$ cat src/rtl/alu_arbiter.sv
// -----------------------------------------------------------------------------
// alu_arbiter
//
// Shares one combinational ALU between two requesters: port 0 (EX-stage
// pipeline) and port 1 (auxiliary unit: address generation / debug).
// Requests are arbitrated round-robin in IDLE. The winner's operands are
// registered, the shared ALU is driven from those registers for exactly one
// cycle (EXEC), and the captured result/overflow is then held on the winner's
// response channel (RESP) until that port accepts it.
//
// Ports:
//   clk, reset                     clock, asynchronous active-high reset
//   reqN_valid / reqN_ready        request handshake for port N (N = 0, 1)
//   reqN_op, reqN_in_0, reqN_in_1  opcode and operands for port N
//   rspN_valid / rspN_ready        response handshake for port N
//   rspN_out, rspN_of              result and overflow flag for port N
//   alu_op, alu_in_0, alu_in_1     drive to the shared ALU
//   alu_out, alu_of                result from the shared ALU
// -----------------------------------------------------------------------------
module alu_arbiter #(
  parameter int              DATA_W = 32,
  parameter int              OP_W   = 4,
  parameter logic [OP_W-1:0] NOP_OP = '0
) (
  input  logic              clk,
  input  logic              reset,

  input  logic              req0_valid,
  output logic              req0_ready,
  input  logic [OP_W-1:0]   req0_op,
  input  logic [DATA_W-1:0] req0_in_0,
  input  logic [DATA_W-1:0] req0_in_1,
  output logic              rsp0_valid,
  input  logic              rsp0_ready,
  output logic [DATA_W-1:0] rsp0_out,
  output logic              rsp0_of,

  input  logic              req1_valid,
  output logic              req1_ready,
  input  logic [OP_W-1:0]   req1_op,
  input  logic [DATA_W-1:0] req1_in_0,
  input  logic [DATA_W-1:0] req1_in_1,
  output logic              rsp1_valid,
  input  logic              rsp1_ready,
  output logic [DATA_W-1:0] rsp1_out,
  output logic              rsp1_of,

  output logic [OP_W-1:0]   alu_op,
  output logic [DATA_W-1:0] alu_in_0,
  output logic [DATA_W-1:0] alu_in_1,
  input  logic [DATA_W-1:0] alu_out,
  input  logic              alu_of
);

  typedef enum logic [1:0] {
    IDLE = 2'd0,
    EXEC = 2'd1,
    RESP = 2'd2
  } state_t;

  state_t state, state_next;

  // prio names the port that wins when both request; owner is the port whose
  // operation is currently in flight.
  logic prio, prio_next;
  logic owner, owner_next;

  logic              grant_valid;
  logic              grant;
  logic              accept;

  logic [OP_W-1:0]   op_q;
  logic [DATA_W-1:0] in0_q;
  logic [DATA_W-1:0] in1_q;
  logic [DATA_W-1:0] res_q;
  logic              of_q;

  // Control state register: FSM state, round-robin pointer and owner id.
  always_ff @(posedge clk or posedge reset) begin
    if (reset) begin
      state <= IDLE;
      prio  <= 1'b0;
      owner <= 1'b0;
    end else begin
      state <= state_next;
      prio  <= prio_next;
      owner <= owner_next;
    end
  end

  // Next-state and output decode. Ready is combinational on the request
  // valids so a port can be accepted in the same cycle it raises valid. The
  // ALU sees operands only during EXEC so it idles on NOP otherwise, and the
  // response buses read zero except for the owner while it holds RESP.
  always_comb begin
    state_next  = state;
    prio_next   = prio;
    owner_next  = owner;
    grant_valid = 1'b0;
    grant       = 1'b0;
    accept      = 1'b0;
    req0_ready  = 1'b0;
    req1_ready  = 1'b0;
    rsp0_valid  = 1'b0;
    rsp0_out    = '0;
    rsp0_of     = 1'b0;
    rsp1_valid  = 1'b0;
    rsp1_out    = '0;
    rsp1_of     = 1'b0;
    alu_op      = NOP_OP;
    alu_in_0    = '0;
    alu_in_1    = '0;

    case (state)
      IDLE: begin
        if (req0_valid && req1_valid) begin
          grant_valid = 1'b1;
          grant       = prio;
        end else if (req0_valid) begin
          grant_valid = 1'b1;
          grant       = 1'b0;
        end else if (req1_valid) begin
          grant_valid = 1'b1;
          grant       = 1'b1;
        end
        req0_ready = grant_valid && !grant;
        req1_ready = grant_valid && grant;
        if (grant_valid) begin
          accept     = 1'b1;
          owner_next = grant;
          prio_next  = ~grant;
          state_next = EXEC;
        end
      end

      EXEC: begin
        alu_op     = op_q;
        alu_in_0   = in0_q;
        alu_in_1   = in1_q;
        state_next = RESP;
      end

      RESP: begin
        if (!owner) begin
          rsp0_valid = 1'b1;
          rsp0_out   = res_q;
          rsp0_of    = of_q;
          if (rsp0_ready) begin
            state_next = IDLE;
          end
        end else begin
          rsp1_valid = 1'b1;
          rsp1_out   = res_q;
          rsp1_of    = of_q;
          if (rsp1_ready) begin
            state_next = IDLE;
          end
        end
      end

      default: begin
        state_next = IDLE;
      end
    endcase
  end

  // Operand capture on acceptance and result capture at the end of EXEC.
  // The result registers are not cleared after the handshake because the
  // response buses are already gated to zero outside RESP.
  always_ff @(posedge clk or posedge reset) begin
    if (reset) begin
      op_q  <= NOP_OP;
      in0_q <= '0;
      in1_q <= '0;
      res_q <= '0;
      of_q  <= 1'b0;
    end else begin
      if (accept) begin
        op_q  <= grant ? req1_op   : req0_op;
        in0_q <= grant ? req1_in_0 : req0_in_0;
        in1_q <= grant ? req1_in_1 : req0_in_1;
      end
      if (state == EXEC) begin
        res_q <= alu_out;
        of_q  <= alu_of;
      end
    end
  end

endmodule

$ cat config.mk
export PLATFORM = asap7
export DESIGN_NAME = alu_arbiter
export DESIGN_NICKNAME = d
export VERILOG_FILES = /design/src/rtl/alu_arbiter.sv
export SDC_FILE = /design/constraint.sdc
export NUM_CORES = 1
export LEC_CHECK = 0
export BUFFER_PORTS_ARGS = -buffer_cell BUFx2_ASAP7_75t_R
export CAP_MARGIN = 20
export CORE_UTILIZATION = 40
export CORNER = BC
export CTS_BUF_LIST = BUFx8_ASAP7_75t_R BUFx16f_ASAP7_75t_R
export DETAILED_ROUTE_END_ITERATION = 8
export GPL_ROUTABILITY_DRIVEN = 1
export PLACE_DENSITY = 0.77
export SLEW_MARGIN = 20
export SYNTH_ARGS = -nofsm -noshare
export SYNTH_HDL_FRONTEND = slang
export SYNTH_SLANG_ARGS = --single-unit
$ cat constraint.sdc
# times in ps, capacitances in fF
create_clock -name clk -period 410 [get_ports clk]
set_input_delay 20.5 -clock clk [delete_from_list [all_inputs] [get_ports clk]]
set_output_delay 20.5 -clock clk [all_outputs]
set_load 10 [all_outputs]
$ cat asap7_excerpts/config.mk
# Some lines of asap7/config.mk
# The design's config.mk overrides what is set with ?=.
export DONT_USE_CELLS          = *x1p*_ASAP7* *xp*_ASAP7*
export DONT_USE_CELLS          += SDF* ICG*
export IO_PLACER_H             ?= M4
export IO_PLACER_V             ?= M5
export PLACE_DENSITY ?= 0.60
export MIN_ROUTING_LAYER       ?= M2
export MIN_CLK_ROUTING_LAYER   ?= M4
export MAX_ROUTING_LAYER       ?= M7
$ cat asap7_excerpts/tech.lef
# Some lines of asap7/lef/asap7_tech_1x_201209.lef
LAYER M2
  TYPE ROUTING ;
  DIRECTION HORIZONTAL ;
  WIDTH 0.018 ;
  PITCH 0.045 0.036 ;
END M2
LAYER M3
  TYPE ROUTING ;
  DIRECTION VERTICAL ;
  PITCH 0.036 ;
  WIDTH 0.018 ;
END M3
LAYER M4
  TYPE ROUTING ;
  DIRECTION HORIZONTAL ;
  PITCH 0.048 ;
  WIDTH 0.024 ;
END M4
LAYER M5
  TYPE ROUTING ;
  DIRECTION VERTICAL ;
  PITCH 0.048 ;
  WIDTH 0.024 ;
END M5
LAYER M6
  TYPE ROUTING ;
  DIRECTION HORIZONTAL ;
  PITCH 0.064 ;
  WIDTH 0.032 ;
END M6
LAYER M7
  TYPE ROUTING ;
  DIRECTION VERTICAL ;
  PITCH 0.064 ;
  WIDTH 0.032 ;
  TYPE ROUTING ;
  DIRECTION VERTICAL ;
END M7
# Some lines of asap7/lef/asap7sc7p5t_28_R_1x_220121a.lef
SITE asap7sc7p5t
  CLASS CORE ;
  SIZE 0.054 BY 0.270 ;
END asap7sc7p5t
$ cat asap7_excerpts/setRC.tcl
# Some lines of asap7/setRC.tcl
# Resistance in kohm and capacitance in fF, per um of wire. Final timing uses extracted values instead.
set_layer_rc -layer M2 -resistance 4.62311E-02 -capacitance 1.84542E-01
set_layer_rc -layer M3 -resistance 3.63251E-02 -capacitance 1.53955E-01
set_layer_rc -layer M4 -resistance 2.03083E-02 -capacitance 1.89434E-01
set_layer_rc -layer M5 -resistance 1.93005E-02 -capacitance 1.71593E-01
set_layer_rc -layer M6 -resistance 1.18619E-02 -capacitance 1.76146E-01
set_layer_rc -layer M7 -resistance 1.25311E-02 -capacitance 1.47030E-01
set_wire_rc -signal -resistance 3.23151E-02 -capacitance 1.73323E-01
set_wire_rc -clock -resistance 5.13971E-02 -capacitance 1.44549E-01
$ cat asap7_excerpts/cells.lib
/* Parts of the Liberty data used for synthesis and timing (excerpt, values as in the source).
   Cells: for some kinds of gate, the type with the most instances after synthesis. Some cells of
   the worst setup path after synthesis are included. Delay tables are given for some arcs of that
   path, cut to the rows and columns near its slews and loads. Units and nominal conditions, the
   same in each file, are given once. Everything else is left out. */
/* asap7/lib/NLDM/asap7sc7p5t_INVBUF_RVT_FF_nldm_220122.lib.gz */
library (asap7sc7p5t_INVBUF_RVT_FF_nldm_211120) {
  delay_model : table_lookup;
  capacitive_load_unit (1,ff);
  leakage_power_unit : "1pW";
  time_unit : "1ps";
  voltage_unit : "1V";
  nom_temperature : 0;
  nom_voltage : 0.77;
  operating_conditions (PVT_0P77V_0C) {
    process : 1;
    temperature : 0;
    voltage : 0.77;
  }
  lu_table_template (delay_template_7x7_x1) {
    variable_1 : input_net_transition;
    variable_2 : total_output_net_capacitance;
  }
  cell (BUFx2_ASAP7_75t_R) {
    area : 0.0729;
    pin (Y) {
      direction : output;
      function : "A";
      timing () {
        related_pin : "A";
        timing_sense : positive_unate;
        timing_type : combinational;
        cell_rise (delay_template_7x7_x1) {
          index_1 ("20, 40");
          index_2 ("5.76, 11.52, 23.04");
          values ( \
            "23.4934, 31.2509, 46.5124", \
            "27.2907, 35.1222, 50.3904" \
          );
        }
      }
    }
    pin (A) {
      direction : input;
      capacitance : 0.577042;
      rise_capacitance : 0.577042;
      fall_capacitance : 0.576706;
    }
  }
  cell (INVx1_ASAP7_75t_R) {
    area : 0.04374;
    leakage_power () {
      value : 32.6162;
    }
    pin (Y) {
      direction : output;
      function : "!A";
      timing () {
        related_pin : "A";
        timing_sense : negative_unate;
        timing_type : combinational;
        cell_fall (delay_template_7x7_x1) {
          index_1 ("10, 20");
          index_2 ("2.88, 5.76");
          values ( \
            "11.3697, 17.9746", \
            "14.3589, 21.2492" \
          );
        }
      }
    }
    pin (A) {
      direction : input;
      capacitance : 0.683716;
      rise_capacitance : 0.683678;
      fall_capacitance : 0.683716;
    }
  }
}
/* asap7/lib/NLDM/asap7sc7p5t_SIMPLE_RVT_FF_nldm_211120.lib.gz */
library (asap7sc7p5t_SIMPLE_RVT_FF_nldm_250407) {
  lu_table_template (delay_template_7x7) {
    variable_1 : input_net_transition;
    variable_2 : total_output_net_capacitance;
  }
  cell (AND2x2_ASAP7_75t_R) {
    area : 0.08748;
    cell_leakage_power : 91.3895;
    leakage_power () {
      value : 91.3895;
    }
    pin (Y) {
      direction : output;
      function : "(A * B)";
    }
    pin (A) {
      direction : input;
      capacitance : 0.565527;
      rise_capacitance : 0.565527;
      fall_capacitance : 0.554236;
    }
    pin (B) {
      direction : input;
      capacitance : 0.577011;
      rise_capacitance : 0.576139;
      fall_capacitance : 0.577011;
    }
  }
  cell (NAND2x1_ASAP7_75t_R) {
    area : 0.08748;
    pin (Y) {
      direction : output;
      function : "(!A) + (!B)";
      timing () {
        related_pin : "B";
        timing_sense : negative_unate;
        timing_type : combinational;
        cell_rise (delay_template_7x7) {
          index_1 ("5, 10, 20");
          index_2 ("2.88, 5.76");
          values ( \
            "12.2772, 19.9626", \
            "13.8902, 21.6295", \
            "17.2648, 25.0184" \
          );
        }
      }
    }
    pin (A) {
      direction : input;
      capacitance : 1.07898;
      rise_capacitance : 1.07898;
      fall_capacitance : 1.04531;
    }
    pin (B) {
      direction : input;
      capacitance : 1.08055;
      rise_capacitance : 1.07894;
      fall_capacitance : 1.08055;
    }
  }
  cell (NOR2x1_ASAP7_75t_R) {
    area : 0.08748;
    cell_leakage_power : 45.8729;
    leakage_power () {
      value : 45.8729;
    }
    pin (Y) {
      direction : output;
      function : "(!A * !B)";
      timing () {
        related_pin : "B";
        timing_sense : negative_unate;
        timing_type : combinational;
        cell_fall (delay_template_7x7) {
          index_1 ("10, 20, 40, 80");
          index_2 ("2.88, 5.76, 11.52");
          values ( \
            "12.5792, 19.3799, 32.7821", \
            "15.6103, 22.5113, 35.9617", \
            "20.0074, 28.5541, 42.3803", \
            "25.8586, 37.1815, 54.4579" \
          );
        }
      }
    }
    pin (A) {
      direction : input;
      capacitance : 1.08944;
      rise_capacitance : 1.05275;
      fall_capacitance : 1.08944;
    }
    pin (B) {
      direction : input;
      capacitance : 1.10419;
      rise_capacitance : 1.10419;
      fall_capacitance : 1.10223;
    }
  }
}
/* asap7/lib/NLDM/asap7sc7p5t_SEQ_RVT_FF_nldm_220123.lib */
library (asap7sc7p5t_SEQ_RVT_FF_nldm_220123) {
  lu_table_template (delay_template_7x7) {
    variable_1 : input_net_transition;
    variable_2 : total_output_net_capacitance;
  }
  cell (DFFASRHQNx1_ASAP7_75t_R) {
    area : 0.37908;
    leakage_power () {
      value : 190.671;
    }
    pin (QN) {
      direction : output;
      function : "IQN";
      timing () {
        related_pin : "CLK";
        timing_sense : non_unate;
        timing_type : rising_edge;
        cell_rise (delay_template_7x7) {
          index_1 ("5, 10");
          index_2 ("0.72, 1.44, 2.88");
          values ( \
            "36.9439, 40.4758, 46.3054", \
            "38.459, 42.001, 47.8334" \
          );
        }
      }
    }
    pin (CLK) {
      direction : input;
      capacitance : 0.503152;
      rise_capacitance : 0.503152;
      fall_capacitance : 0.502958;
    }
    pin (D) {
      direction : input;
      capacitance : 0.623429;
      rise_capacitance : 0.623429;
      fall_capacitance : 0.620511;
    }
    pin (RESETN) {
      direction : input;
      capacitance : 0.802909;
      rise_capacitance : 0.802909;
      fall_capacitance : 0.800303;
    }
    pin (SETN) {
      direction : input;
      capacitance : 1.16446;
      rise_capacitance : 1.16211;
      fall_capacitance : 1.16446;
    }
    ff (IQN,IQNN) {
      clear : "!SETN";
      clocked_on : "CLK";
      next_state : "!D";
      preset : "!RESETN";
    }
  }
}
Use of the excerpt's cells after synthesis
instances and area
  cell type         number  area (um^2)
  INVx1             176     7.698
  NOR2x1            135     11.810
  DFFASRHQNx1       105     39.803
  AND2x2            71      6.211
  BUFx2             63      4.593
  NAND2x1           3       0.262
  other types (12)  220     28.781
  all cells         773     99.159

Cell delays on the worst setup path before layout
Ideal clock, no wire load.

launch
  path type = register to output
  launch clock arrival = 0.0 ps

arc by arc
  cell type    arc      edges       slew at the input (ps)  fanout  load capacitance (fF)  arc delay (ps)
  DFFASRHQNx1  CLK->QN  rise->rise  0.0                     1       0.69                   35.3
  BUFx3        A->Y     rise->rise  13.3                    9       5.91                   18.7
  INVx1        A->Y     rise->fall  15.0                    4       2.88                   12.9
  NAND2x1      B->Y     fall->rise  17.1                    5       2.89                   16.3
  BUFx2        A->Y     rise->rise  23.3                    10      9.99                   29.8
  BUFx2        A->Y     rise->rise  32.5                    10      11.04                  33.0
  NOR2x1       B->Y     rise->fall  35.8                    1       10.00                  37.4

end of the path
  data arrival time = 183.4 ps
  required time = 389.5 ps
  setup slack = 206.1 ps

==> flow_summary.json <==
{
  "io_pins": 313,
  "cp_max_fo": 72,
  "tns_ps": 0,
  "clk_latency_ps": 42,
  "maxCapViolations": 0,
  "synthSimpleGateAreaFrac": 0.289,
  "die_area_sq_um": 315,
  "grt_pass1_wl_microns": 4010,
  "synth-seq-area-share": 0.401,
  "final_area_sq_um": 129,
  "ys_ff_latch": 105,
  "place_area_sq_um": 126,
  "row_count": 58,
  "period_minus_slack_ps": 326,
  "cts-root-buf": "BUFx8",
  "final-hold-violation-count": 0,
  "cts_tree": "built",
  "critPathLaunch": "state[1]",
  "rr_endpoint": "in1_q[13]",
  "post-place-cells": 1246,
  "synth_comb_area_leader": "simple AND/OR/NAND/NOR gates",
  "ant_nets": 0,
  "drt-initial-drc-count": 178,
  "power.density_nw_per_um2": 23300,
  "synthCells": 773,
  "synth_warnings": 1,
  "ys_top_cells_by_area": "DFFASRHQNx1 40%, AOI221x1 14%, NOR2x1 12%",
  "yosys.area_share.adder": 0,
  "portBuffers": 312,
  "cts-buffers-inserted": 9,
  "clock-sinks": 105,
  "grt_max_degree": 106,
  "crit_required_ps": 390,
  "rsz0062_at_grt": "false",
  "cts_htree_levels": 3,
  "synth-compound-area-share": 0.179,
  "crit_path_end_kind": "output pin",
  "tightest_slew_ps": 251,
  "syn_to_final_growth_pct": 30.6,
  "avgSynthCellArea_sq_um": 0.128,
  "synth_top_area_share": 0.401,
  "diodes": 0,
  "drive_gt1_frac": 0.393,
  "slew_headroom": 0.217,
  "nets": 1319,
  "synth.cell_area_sq_um": 99.2,
  "viasPerCell": 6.54,
  "crit_end": "req0_ready",
  "coreArea_sq_um": 246,
  "wire_per_inst_microns": 2.06,
  "arrival_ps": 306,
  "r2r-start": "state[1]",
  "place.gp.congestion": 0.560,
  "first_global_vias": 7922,
  "firstDrtPassIters": 4,
  "crit_type": "reg2out",
  "async_flop_share": 1.00,
  "overflow": 0,
  "yosysTopAreaCell": "DFFASRHQNx1",
  "ir_worst_vdd_mv": 8.36,
  "wirelength_microns": 2610,
  "clock_path_buffers": 2,
  "status": "completed",
  "synth_most_common_cell": "INVx1",
  "setup_viol": 0,
  "fin_cells": 1265,
  "hold_class": "in2reg",
  "fin_skew_ps": 2.10,
  "die_x_microns": 17.7,
  "reg2reg_depth": 4,
  "synth_xor_area_frac": 0,
  "track_usage": 0.0976,
  "slew_violations": 0,
  "synth-main-ff-cell": "DFFASRHQNx1",
  "finalCritPeriodShare": 0.795,
  "die_y_microns": 17.7,
  "start_kind": "flip-flop",
  "fillCellCount": 1310,
  "clkTransAtPathRegs_ps": 18,
  "vias": 8267,
  "start_util": 0.403,
  "r2r_setup_slack_ps": 115,
  "synth_common_cells": "176 x INVx1, 135 x NOR2x1, 105 x DFFASRHQNx1",
  "dpl.hpwl_microns": 1870,
  "p_leak_uw": 0.0596,
  "synth.distinct_cells": 18,
  "drc": 0,
  "max_freq_ghz": 3.07
}
-- power by group --
part / total [uW] / switching, uW / internal (uW)
combinational: 1830 / 1230 / 596
sequential: 913 / 206 / 707
clock: 271 / 155 / 115
total: 3010 / 1600 / 1420
-- per-layer routing --
layer / up-vias / global-route usage / wire [microns]
M6: 0 / 0 / 0
M2: 4279 / 0.217 / 912
M5: 0 / 0.0483 / 192
M4: 194 / 0.0373 / 303
M7: - / 0 / 0
M3: 669 / 0.181 / 1200
M1: 3125 / - / -
-- state kept, by name (all words and copies together), names as in the netlist --
signal,count
in0_q,32
in1_q,32
res_q,32
op_q,4
state,2
of_q,1
owner,1
prio,1
-- what timing repair did --
| item | 4_1_cts | 5_1_grt |
|---|---|---|
| setup buffers | 0 | 0 |
| hold buffers | 1 | 1 |
| hold endpoints to repair | 1 | 24 |
| resized for setup | 0 | 0 |
-- worst max-delay path: stages (launching register included) --
cell and delay, ps:
DFFASRHQNx1 60, AND2x4 51, OAI21x1 29, INVx3 56
AND2x2 28, BUFx2 26
-- layout make-up --
class / instances / area (sq um) / area share
inverters: 177 / 7.79 / 0.0601
multi-input cells: 421 / 46.7 / 0.360
clock buffers: 9 / 1.57 / 0.0122
well taps: 116 / 3.38 / 0.0261
flip-flops and latches: 105 / 39.8 / 0.307
clock inverters: 7 / 1.40 / 0.0108
tie cells: 105 / 4.59 / 0.0355
repair buffers: 325 / 24.3 / 0.187
-- stage by stage --
step | hold WS (ps) | setup slack [ps] | power (uW) | util
3_5_place_dp | 43.8 | 129 | 2740 | 0.512
3_3_place_gp | 43.2 | 130 | 2720 | 0.512
6_report | 1.68 | 83.9 | 3010 | 0.526
4_1_cts | 0.660 | 80.6 | 3000 | 0.525
5_1_grt | 1.10 | 71.7 | 3100 | 0.526
2_1_floorplan | 28.7 | 196 | 2430 | -
-- cells in the final DEF (no fill, tap or decap), drive strengths merged --
master	synthesis	final
INV	177	181
AND2	72	72
OA21	33	33
OR2	1	1
AOI221	68	68
AND4	68	68
BUF	69	334
OAI21	2	2
NAND3	1	1
NOR2	135	135
AO21	3	3
DFFASRHQN	105	105
OR3	35	35
CKINVDC	0	3
NAND2	3	3
TIEHI	1	105
-- cell families after synthesis --
group           Yosys count
compound gates          106
simple gates            315
buf+inv                 246
flops                   105
other cells               1
-- how the worst min path moves through the flow --
| stage | end | cells past startpoint | slack (ps) | from |
|---|---|---|---|---|
| after floorplan | state[1] | 2 | 29 | rsp0_ready |
| after global placement | state[1] | 3 | 43 | rsp0_ready |
| after detailed placement | state[1] | 3 | 44 | rsp0_ready |
| after CTS | in0_q[27] | 4 | 0.7 | req0_in_0[27] |
| after global routing | in1_q[7] | 4 | 1 | req0_in_1[7] |
| final | in0_q[27] | 4 | 2 | req0_in_0[27] |
Note: power is estimated with default switching activity, not from simulation.
